File: config.mk
export PLATFORM = ihp-sg13g2
export DESIGN_NAME = afifo_wr_ctrl
export DESIGN_NICKNAME = d
export VERILOG_FILES = /design/src/rtl/afifo_pkg.sv /design/src/rtl/afifo_sync2.sv /design/src/rtl/afifo_wr_ctrl.sv
export SDC_FILE = /design/constraint.sdc
export NUM_CORES = 1
export LEC_CHECK = 0
export ABC_AREA = 1
export BUFFER_PORTS_ARGS = -buffer_cell sg13g2_buf_2
export CORE_MARGIN = 20
export CORE_UTILIZATION = 48
export DETAILED_ROUTE_END_ITERATION = 6
export HOLD_SLACK_MARGIN = 0.05
export PLACE_DENSITY = 0.8
export SYNTH_ARGS = -nofsm -noshare
export SYNTH_HDL_FRONTEND = slang
export SYNTH_SLANG_ARGS = --single-unit
export TNS_END_PERCENT = 1
File: constraint.sdc
create_clock -name wclk -period 2.3 [get_ports wclk]
set_clock_uncertainty 0.1 [all_clocks]
set_input_delay 0.46 -clock wclk [delete_from_list [all_inputs] [get_ports wclk]]
set_output_delay 0.46 -clock wclk [all_outputs]
set_load 0.02 [all_outputs]
File: src/rtl/afifo_pkg.sv
// Shared pointer helpers for the async FIFO write and read control blocks.
// Pointers travel in a wide container so one function pair serves any pointer width.
package afifo_pkg;

    localparam int unsigned PTR_MAX_W = 32;

    typedef logic [PTR_MAX_W-1:0] ptr_max_t;

    function automatic ptr_max_t bin2gray(input ptr_max_t bin);
        return bin ^ (bin >> 1);
    endfunction

    // Prefix XOR from the MSB down; bits at or above width are forced to zero.
    function automatic ptr_max_t gray2bin(input ptr_max_t gray, input int unsigned width);
        ptr_max_t bin;
        logic     acc;
        bin = '0;
        acc = 1'b0;
        for (int i = PTR_MAX_W - 1; i >= 0; i--) begin
            if (i < int'(width)) begin
                acc = acc ^ gray[i];
            end
            bin[i] = acc;
        end
        return bin;
    endfunction

endpackage

File: src/rtl/afifo_sync2.sv
// Two-flop synchronizer for bringing a Gray pointer into the local clock domain.
// Shared by the write-side and read-side FIFO control.
module afifo_sync2 #(
    parameter int WIDTH = 1
) (
    input  logic             clk,
    input  logic             rst,
    input  logic [WIDTH-1:0] d,
    output logic [WIDTH-1:0] q
);

    logic [WIDTH-1:0] q1;

    always_ff @(posedge clk or posedge rst) begin
        if (rst) begin
            q1 <= '0;
            q  <= '0;
        end else begin
            q1 <= d;
            q  <= q1;
        end
    end

endmodule

File: src/rtl/afifo_wr_ctrl.sv
// Write-domain control of the async FIFO: pointers, full/almost-full/level,
// sticky overflow and the memory write port.
module afifo_wr_ctrl
    import afifo_pkg::*;
#(
    parameter int DATA_WIDTH   = 32,
    parameter int ADDR_WIDTH   = 8,
    parameter int AFULL_THRESH = 2**ADDR_WIDTH - 4
) (
    input  logic                  wclk,
    input  logic                  wrst,
    input  logic                  winc,
    input  logic [DATA_WIDTH-1:0] wdata,
    input  logic [ADDR_WIDTH:0]   rptr_gray,
    input  logic                  wovf_clr,
    output logic [ADDR_WIDTH:0]   wptr_gray,
    output logic                  mem_wen,
    output logic [ADDR_WIDTH-1:0] mem_waddr,
    output logic [DATA_WIDTH-1:0] mem_wdata,
    output logic                  wfull,
    output logic                  walmost_full,
    output logic [ADDR_WIDTH:0]   wlevel,
    output logic                  wovf
);

    localparam int PTR_W = ADDR_WIDTH + 1;

    typedef logic [PTR_W-1:0] ptr_t;

    localparam ptr_t AFULL_LVL = ptr_t'(AFULL_THRESH);

    ptr_t wbin;
    ptr_t wbin_next;
    ptr_t wgray_next;
    ptr_t rq2;
    ptr_t rbin_sync;
    ptr_t full_gray;
    ptr_t level_next;

    afifo_sync2 #(
        .WIDTH (PTR_W)
    ) u_rptr_sync (
        .clk (wclk),
        .rst (wrst),
        .d   (rptr_gray),
        .q   (rq2)
    );

    assign mem_wen   = winc & ~wfull;
    assign mem_waddr = wbin[ADDR_WIDTH-1:0];
    assign mem_wdata = wdata;

    assign wbin_next  = wbin + ptr_t'(mem_wen);
    assign wgray_next = ptr_t'(bin2gray(ptr_max_t'(wbin_next)));
    assign rbin_sync  = ptr_t'(gray2bin(ptr_max_t'(rq2), PTR_W));

    // Full when the write pointer has lapped the read pointer by exactly one depth.
    assign full_gray  = {~rq2[PTR_W-1:PTR_W-2], rq2[PTR_W-3:0]};
    assign level_next = wbin_next - rbin_sync;

    always_ff @(posedge wclk or posedge wrst) begin
        if (wrst) begin
            wbin         <= '0;
            wptr_gray    <= '0;
            wfull        <= 1'b0;
            walmost_full <= 1'b0;
            wlevel       <= '0;
            wovf         <= 1'b0;
        end else begin
            wbin         <= wbin_next;
            wptr_gray    <= wgray_next;
            wfull        <= (wgray_next == full_gray);
            walmost_full <= (level_next >= AFULL_LVL);
            wlevel       <= level_next;
            // A dropped write outranks a simultaneous clear.
            if (winc && wfull) begin
                wovf <= 1'b1;
            end else if (wovf_clr) begin
                wovf <= 1'b0;
            end
        end
    end

endmodule

==> flow_summary.yaml, run 1 <==
synth:
  synth_top_area_share_pct: 56.37
  syn_nets: 301
  syn_area_sq_um: 4084
  synth_top_area_cell: "dfrbpq_1"
  synth.area.top_cells: "dfrbpq_1, xnor2_1, nand2_1"
  seq_area_frac_synth_pct: 56.37
  synthTopCellsByCount: "dfrbpq_1, inv_1, nand2_1"
  synth_cell_types: 17
  synth_most_common_cell: "dfrbpq_1"
  yosysWarningCount: 1
  synth_flop_cell: "dfrbpq_1"
  syn_inst: 256
  syn_area_per_cell_sq_um: 15.95
  ys_ff_latch: 47
floorplanning:
  initial_utilization_pct: 51.24
  die_h_um: 132.2
  row_count: 23
  coreArea_sq_um: 7971
  ioPinCount: 107
  die_w_um: 132.2
  die_area_sq_um: 17490
  tapCellCount: 0
grt:
  overflow: 0
  grt_pass1_wl_um: 9518
  grt_usage_pct: 4.993
  grt_pass1_vias: 1555
  grt_max_degree: 9
  antenna_found_initial: 0
routing:
  dr.pass1.iters: 4
  routed_via_density: 5.416
  drt-wirelength-per-cell_um: 20.92
  metal4_wirelength_um: 183
  vias: 1603
  drt-total-wl_um: 6192
  wl_metal2_um: 3373
  postRouteAntennaNets: 0
  drc: 0
  route.metal3.wl_um: 2635
  first_iter_violations: 82
sta:
  rsz0062_at_grt: "yes"
  drv_fanout: 0
  period_minus_slack_ns: 2.263
  slew_headroom_pct: 88.90
  worst_pin_slew_ns: 0.2783
  fin_crit_sh_pct: 98.39
  hold_violations: 0
  finalMaxSlewViolations: 0
  fmax_ghz: 0.4419
  setup-violations-final: 0
worst_setup_path:
  critPathCaptureType: "flip-flop"
  crit_path_max_incr_delay_ns: 0.21
  arrival_ns: 2.27
  reg2reg_to: "walmost_full"
  required_ns: 2.31
  worst-path-buf-inv: 2
  critPathLaunch: "u_rptr_sync.q[8]"
  path_common_cell: "nand2_2"
  r2r_cells: 24
  startpoint_type: "flip-flop"
  r2r-start: "u_rptr_sync.q[8]"
  worstSetupPathType: "flip-flop to flip-flop"
  crit_family: "simple AND/OR/NAND/NOR gates"
  regToRegSetupSlack_ns: 0.04
  crit_path_max_fanout: 4
  cpMaxStageDelayCell: "dfrbpq_2"
  crit_chain: "inv_2 > nand2_2 > nand2_2 > nand2_2 > nand3_1 > nand2_2 > nand2_2 > nand3_1 > buf_4 > nand2_2 > nand2_2 > nand3_1 > nand3_1 > nand3_1 > nand2_2 > nand3_1 > nand3_1 > nand2_2 > xor2_1 > nor2_1 > nand2_1 > nor2b_1 > nand2_1 > nand2_1"
min_path:
  min_to: "u_rptr_sync.q[1]"
  holdPathStages: 0
  hp-class: "flip-flop to flip-flop"
  min_from: "u_rptr_sync.q1[1]"
power:
  ir_drop_mv: 6.200
  total_power_mw: 2.936
  pwr_density_cell_nw_per_um2: 647.8
  p_leak_nw: 239.2
finish:
  drive_gt1_share_pct: 24.32
  fill_cells: 443
  fin_area_sq_um: 4532
  finalNonFillerCells: 296
  antenna_cells: 0
  nets: 342
  area_growth_pct: 10.97
place:
  place_area_sq_um: 4313
  hpwl_um: 4762
  numPortBuffers: 42
  place_inst: 277
  place.gp.congestion: 0.4918
clock_network:
  htree_levels: 3
  root_buffer: "buf_4"
  cts_sinks: 47
  clockBufferDepth: 2
  clk_pin_slew_ns: 0.04
  holdBufCountCts: 0
  clk_latency_ns: 0.23
  cts_made_buffers: 9
  cts_tree: "built"
run_status:
  outcome: "finished, final reports clean"
job:
  maxCapViolations: 0
[logic make-up after synthesis]
group | Yosys count | share of synthesized area (%)
simple gates | 99 | 20.30
buf+inv | 73 | 11.24
flops | 47 | 56.37
xor+xnor | 29 | 10.31
compound gates | 8 | 1.777
[sequential cells by signal, indices dropped and copies added (netlist names)]
name            cells
u_rptr_sync.q1      9
u_rptr_sync.q       9
wbin                9
wlevel              9
wptr_gray           8
walmost_full        1
wfull               1
wovf                1
[per-stage QoR]
step,setup TNS (ns),worst slack (ns),hold slack [ns],utilization [%]
CTS,0,0.01036,0.09048,56.09
floorplan,0,0.08865,0.08358,-
detailed placement,-0.03817,-0.02880,0.08422,54.11
finish,0,0.03692,0.09196,56.86
global route,-0.3412,-0.1625,0.09622,56.86
global placement,0,0.04646,0.08401,54.11
[cells in the final DEF (no fill, tap or decap)]
master / count
nand2_1: 35
nor2_1: 17
a21oi_1: 3
xor2_1: 6
dfrbpq_2: 2
inv_2: 2
nand3_1: 22
inv_1: 40
buf_1: 19
nor4_1: 1
buf_4: 10
o21ai_1: 5
xnor2_1: 23
buf_2: 42
nand4_1: 1
nand2_2: 16
dfrbpq_1: 45
nor3_1: 1
nand2b_1: 4
nor2b_1: 2
[repair_timing]
action,4_1_cts,5_1_grt
setup endpoints to repair,2,5
gates resized for setup,0,4
pin swaps,0,7
setup buffers,3,6
[layout make-up]
cell class,count,area [sq um],area share [%]
Multi-Input combinational cell,136,1330,29.34
Clock buffer,9,130.6,2.882
Inverter,41,226.8,5.004
Sequential cell,47,2306,50.88
Clock inverter,1,5.443,0.1201
Timing Repair Buffer,62,533.4,11.77
[power by group]
group	switching, mW	internal, mW
clock network	0.164	0.145
logic	0.660	0.444
registers	0.0627	1.46
total	0.887	2.05
[layer usage]
layer | part of all wire (%) | global-route usage [%]
Metal5 | 0 | 0
Metal4 | 3.0 | 0.3498
Metal2 | 54 | 12.41
Metal3 | 43 | 7.829
[how the worst max path moves through the flow]
stage / cells past startpoint / slack (ns) / to
2_1_floorplan: 20 / 0.09 / walmost_full
3_3_place_gp: 21 / 0.05 / walmost_full
3_5_place_dp: 24 / -0.03 / walmost_full
4_1_cts: 23 / 0.01 / walmost_full
5_1_grt: 26 / -0.16 / walmost_full
6_report: 24 / 0.04 / walmost_full
Power figures use the tool's default switching activity.
==> run 2: changes to the inputs <==
--- a/config.mk
+++ b/config.mk
@@ -7,6 +7,7 @@
 export LEC_CHECK = 0
 export ABC_AREA = 1
 export BUFFER_PORTS_ARGS = -buffer_cell sg13g2_buf_2
+export CORE_ASPECT_RATIO = 2
 export CORE_MARGIN = 20
 export CORE_UTILIZATION = 48
 export DETAILED_ROUTE_END_ITERATION = 6
==> run 2 against run 1 <==
Net effect:
- sequential share of layout area fell by 2.5 points
- die area rose by 2.6%
- combinational power rose by 5%
- register-to-register slack got worse by 0.21 ns
- flip-flop and latch count did not move
- via count rose by 3.7%
- worst setup slack got worse by 0.21 ns
- hold slack improved by 0.0034 ns
- power rose by 1.7%
- final cell count rose by 10%
- the flow now finishes with violations (negative setup slack)
- final area rose by 5.1%
- largest power group unchanged
- highest routed layer unchanged
- maximum frequency fell by 8.5%
==> flow_summary.yaml, run 2 (synthesis results as in run 1) <==
floorplanning:
  die_w_um: 105.2
  row_count: 33
  ioPinCount: 107
  coreArea_sq_um: 8083
  die_area_sq_um: 17940
  initial_utilization_pct: 50.53
  die_h_um: 170.5
  tapCellCount: 0
place:
  numPortBuffers: 42
  place_inst: 281
  hpwl_um: 4849
  place.gp.congestion: 0.4926
routing:
  vias: 1662
  drc: 0
  route.metal3.wl_um: 2315
  dr.pass1.iters: 4
  drt-total-wl_um: 6679
  wl_metal2_um: 4120
  postRouteAntennaNets: 0
  first_iter_violations: 55
  top_layer_used: "Metal4"
  metal4_wirelength_um: 244
  routed_via_density: 5.098
  drt-wirelength-per-cell_um: 20.49
power:
  ir_drop_mv: 7.842
  pwr_density_cell_nw_per_um2: 626.8
  total_power_mw: 2.987
  p_leak_nw: 233.8
min_path:
  hp-class: "flip-flop to flip-flop"
  min_to: "u_rptr_sync.q[6]"
  holdPathStages: 0
  min_from: "u_rptr_sync.q1[6]"
clock_network:
  htree_levels: 3
  clockBufferDepth: 2
  holdBufCountCts: 0
  cts_sinks: 47
  cts_made_buffers: 9
  clk_latency_ns: 0.23
  cts_tree: "built"
  root_buffer: "buf_4"
  clk_pin_slew_ns: 0.04
sta:
  worst_pin_slew_ns: 0.2239
  setup-violations-final: 3
  fmax_ghz: 0.4043
  whs_ns: 0.09537
  fin_crit_sh_pct: 107.5
  hold_violations: 0
  finalMaxSlewViolations: 0
  period_minus_slack_ns: 2.473
  setup_slack_ns: -0.1735
  drv_fanout: 0
  rsz0062_at_grt: "yes"
  slew_headroom_pct: 91.07
job:
  maxCapViolations: 0
finish:
  mostFrequentLayoutCells: "buf_1, dfrbpq_1, buf_2, inv_1, nand2_1"
  layout_commonest_cell: "buf_1"
  nets: 372
  fill_cells: 435
  drive_gt1_share_pct: 23.31
  antenna_cells: 0
  area_growth_pct: 16.66
  finalNonFillerCells: 326
grt:
  grt_max_degree: 9
  antenna_found_initial: 0
  overflow: 0
  grt_pass1_vias: 1576
  grt_pass1_wl_um: 10170
  grt_usage_pct: 5.472
worst_setup_path:
  r2r-start: "u_rptr_sync.q[7]"
  regToRegSetupSlack_ns: -0.17
  r2r_cells: 22
  cpMaxStageDelayCell: "dfrbpq_2"
  critical_path_depth: 22
  worstSetupPathType: "flip-flop to flip-flop"
  path_common_cell: "nand3_1"
  worst-path-buf-inv: 2
  crit_chain: "xor2_1 > nand2_2 > nand3_1 > nand3_1 > nand3_1 > buf_1 > nand3_1 > nand3_1 > nand3_1 > nand3_1 > nand2_2 > nand3_1 > nand3_1 > nand3_1 > buf_1 > nand3_1 > nand2_1 > nand2_1 > nand2_1 > nand2_2 > nand2_1 > nand2_1"
  startpoint_type: "flip-flop"
  critPathCaptureType: "flip-flop"
  required_ns: 2.31
  crit_path_max_incr_delay_ns: 0.21
  reg2reg_to: "walmost_full"
  arrival_ns: 2.48
  crit_path_max_fanout: 4
  crit_family: "simple AND/OR/NAND/NOR gates"
run_status:
  violations: "negative setup slack"
  outcome: "complete, but fails checks"
## run 2: power by group
group          internal, mW  switching (mW)  total, mW
sequential             1.46          0.0627       1.52
clock                 0.145           0.157      0.302
combinational         0.479           0.682       1.16
total                  2.08           0.902       2.99
## run 2: cell type report
type | instances | area, sq um | area share (%)
clock inverter | 1 | 5.443 | 0.1142
sequential | 47 | 2306 | 48.40
inverter | 41 | 230.4 | 4.836
timing repair buffer | 92 | 754.8 | 15.84
clock buffer | 9 | 130.6 | 2.742
multi-input combinational | 136 | 1337 | 28.07
## run 2: stage by stage
stage                     cell area [sq um]  TNS [ns]  setup WS, ns  util [%]
after global placement                 4344         0       0.02375     53.74
after detailed placement               4344   -0.1020      -0.06185     53.74
final                                  4765   -0.3255       -0.1735     58.95
after floorplan                        4084         0       0.08865         -
after CTS                              4690         0      0.004611     58.02
after global routing                   4765    -1.203       -0.3691     58.95
## run 2: what timing repair did
action                                  CTS  global route
setup buffers                            27             9
gates resized for setup                   3             5
cloned                                    0             0
endpoints found under the setup margin    2             7
hold endpoints to repair                  0             0
pin swaps                                10            12
## run 2: layer usage
metal	GRT usage, %	vias to the layer above
Metal2	16.17	696
Metal5	0	-
Metal4	0.1642	0
Metal3	6.800	40
Metal1	-	926
## run 2: worst max path at each step
stage	end	slack [ns]	startpoint
floorplan	walmost_full	0.09	winc
global placement	walmost_full	0.02	winc
detailed placement	walmost_full	-0.06	u_rptr_sync.q[7]
CTS	walmost_full	0.005	u_rptr_sync.q[7]
global route	walmost_full	-0.37	u_rptr_sync.q[8]
finish	walmost_full	-0.17	u_rptr_sync.q[7]
==> run 3: changes to the inputs <==
--- a/config.mk
+++ b/config.mk
@@ -9,10 +9,10 @@
 export BUFFER_PORTS_ARGS = -buffer_cell sg13g2_buf_2
 export CORE_ASPECT_RATIO = 2
 export CORE_MARGIN = 20
-export CORE_UTILIZATION = 48
+export CORE_UTILIZATION = 44
 export DETAILED_ROUTE_END_ITERATION = 6
 export HOLD_SLACK_MARGIN = 0.05
-export PLACE_DENSITY = 0.8
+export PLACE_DENSITY = 0.78
 export SYNTH_ARGS = -nofsm -noshare
 export SYNTH_HDL_FRONTEND = slang
 export SYNTH_SLANG_ARGS = --single-unit
==> constraint.sdc (replaced) <==
create_clock -name wclk -period 2.2 [get_ports wclk]
set_clock_uncertainty 0.1 [all_clocks]
set_input_delay 0.44 -clock wclk [delete_from_list [all_inputs] [get_ports wclk]]
set_output_delay 0.44 -clock wclk [all_outputs]
set_load 0.02 [all_outputs]
==> run 3 against run 2 <==
Net effect:
- the flow still finishes with violations (negative setup slack)
- power is 8.2% higher
- wire length increased by 10%
- critical endpoint unchanged
- worst setup slack worse by 0.028 ns
- clock-buffer cell count is the same
==> flow_summary.yaml, run 3 (synthesis results as in run 1) <==
run_status:
  outcome: "complete, but fails checks"
  violations: "negative setup slack"
floorplanning:
  die_h_um: 176.3
  row_count: 35
  die_area_sq_um: 19060
  initial_utilization_pct: 45.61
  ioPinCount: 107
  tapCellCount: 0
  die_w_um: 108.1
  coreArea_sq_um: 8954
clock_network:
  htree_levels: 3
  clockBufferDepth: 2
  cts_tree: "built"
  cts_made_buffers: 9
  holdBufCountCts: 0
  root_buffer: "buf_4"
  clk_pin_slew_ns: 0.04
  clk_latency_ns: 0.23
  cts_sinks: 47
finish:
  nets: 415
  seq_area_sq_um: 2306
  antenna_cells: 0
  multi_input_area_sq_um: 1374
  fill_cells: 486
  mostFrequentLayoutCells: "buf_1, buf_2, dfrbpq_1, inv_1, nand2_1"
  drive_gt1_share_pct: 24.93
  final_util_pct: 57.22
  layout_commonest_cell: "buf_1"
  area_growth_pct: 25.46
worst_setup_path:
  startpoint_type: "flip-flop"
  reg2reg_to: "walmost_full"
  required_ns: 2.21
  worstSetupPathType: "flip-flop to flip-flop"
  cp-endpoint: "walmost_full"
  r2r-start: "u_rptr_sync.q[7]"
  crit_path_max_fanout: 4
  critPathCaptureType: "flip-flop"
  critPathLaunch: "u_rptr_sync.q[7]"
  regToRegSetupSlack_ns: -0.20
  r2r_cells: 24
  arrival_ns: 2.42
place:
  numPortBuffers: 42
  hpwl_um: 5012
  place.gp.congestion: 0.5080
  dp_slack_ns: -0.2203
routing:
  vias: 1833
  first_iter_violations: 106
  drt-total-wl_um: 7380
  drc: 0
  postRouteAntennaNets: 0
  dr.pass1.iters: 4
  drt-wirelength-per-cell_um: 20.00
  routed_via_density: 4.967
grt:
  grt_pass1_vias: 1790
  grt_pass1_wl_um: 11780
  grt_usage_pct: 5.955
  metal3_usage_pct: 7.105
  grt_use_metal2_pct: 17.08
  grt_max_degree: 9
  overflow: 0
  grtUsagemetal4_pct: 1.335
  top_usage_layer: "Metal2"
  antenna_found_initial: 0
sta:
  fin_crit_sh_pct: 109.2
  setup-violations-final: 5
  whs_ns: 0.09480
  setup_slack_ns: -0.2019
  finalMaxSlewViolations: 0
  rsz0062_at_grt: "yes"
  worst_pin_slew_ns: 0.2165
  hold_violations: 0
  slew_headroom_pct: 91.37
  fmax_ghz: 0.4163
  drv_fanout: 0
  period_minus_slack_ns: 2.402
  setup_tns_ns: -0.7028
job:
  maxCapViolations: 0
power:
  pwr_density_cell_nw_per_um2: 630.6
  ir_drop_mv: 12.85
  p_leak_nw: 269.5
min_path:
  hp-class: "flip-flop to flip-flop"
## run 3: worst min-delay path by stage
stage,from,to,slack [ns],cells past startpoint
after global placement,u_rptr_sync.q1[3],u_rptr_sync.q[3],0.08,0
final,u_rptr_sync.q1[1],u_rptr_sync.q[1],0.09,0
after floorplan,u_rptr_sync.q1[0],u_rptr_sync.q[0],0.08,0
after detailed placement,u_rptr_sync.q1[7],u_rptr_sync.q[7],0.08,0
after global routing,u_rptr_sync.q1[0],u_rptr_sync.q[0],0.1,0
after CTS,u_rptr_sync.q1[2],u_rptr_sync.q[2],0.1,0
## run 3: area by class of cell
cell class                      instances  area share (%)
Sequential cell                        47           45.01
Multi-Input combinational cell        136           26.81
Timing Repair Buffer                  135           21.00
Inverter                               41           4.533
Clock buffer                            9           2.550
Clock inverter                          1          0.1062
## run 3: where the power goes
part	total [mW]	switching [mW]	internal [mW]
sequential	1.59	0.0618	1.53
clock	0.319	0.167	0.151
combinational	1.32	0.755	0.568
total	3.23	0.984	2.25
## run 3: stage by stage
| stage | power (mW) | cell area, sq um | std cells |
|---|---|---|---|
| after detailed placement | 2.829 | 4547 | 308 |
| after global placement | 2.793 | 4547 | 308 |
| after global routing | 3.426 | 5124 | 369 |
| final | 3.231 | 5124 | 369 |
| after floorplan | 2.421 | 4084 | 256 |
| after CTS | 3.202 | 5044 | 364 |
## run 3: critical path, stage by stage, from the launching register on
cell,delay [ns]
dfrbpq_2,0.20
xor2_1,0.13
buf_1,0.10
nand2_2,0.07
nand3_1,0.08
buf_2,0.10
nand2_2,0.05
nand2_2,0.04
nand3_1,0.16
nand3_1,0.07
nand3_1,0.16
nand3_1,0.10
nand3_1,0.14
nand2_2,0.07
nand3_1,0.09
nand3_1,0.10
buf_1,0.09
nand2b_1,0.05
inv_1,0.04
nand2_1,0.05
nor2_1,0.06
nand2_1,0.07
nor2b_2,0.06
nand2_2,0.04
nand2_1,0.03
## run 3: timing repair
item,CTS,global route
resized for setup,9,15
cloned,0,0
pin swaps,14,16
setup buffers,46,13
setup endpoints to repair,3,8
## run 3: metal layers
metal | up-vias | routed length [um]
Metal5 | - | 0
Metal4 | 0 | 430
Metal3 | 64 | 2497
Metal2 | 754 | 4451
Metal1 | 1015 | -
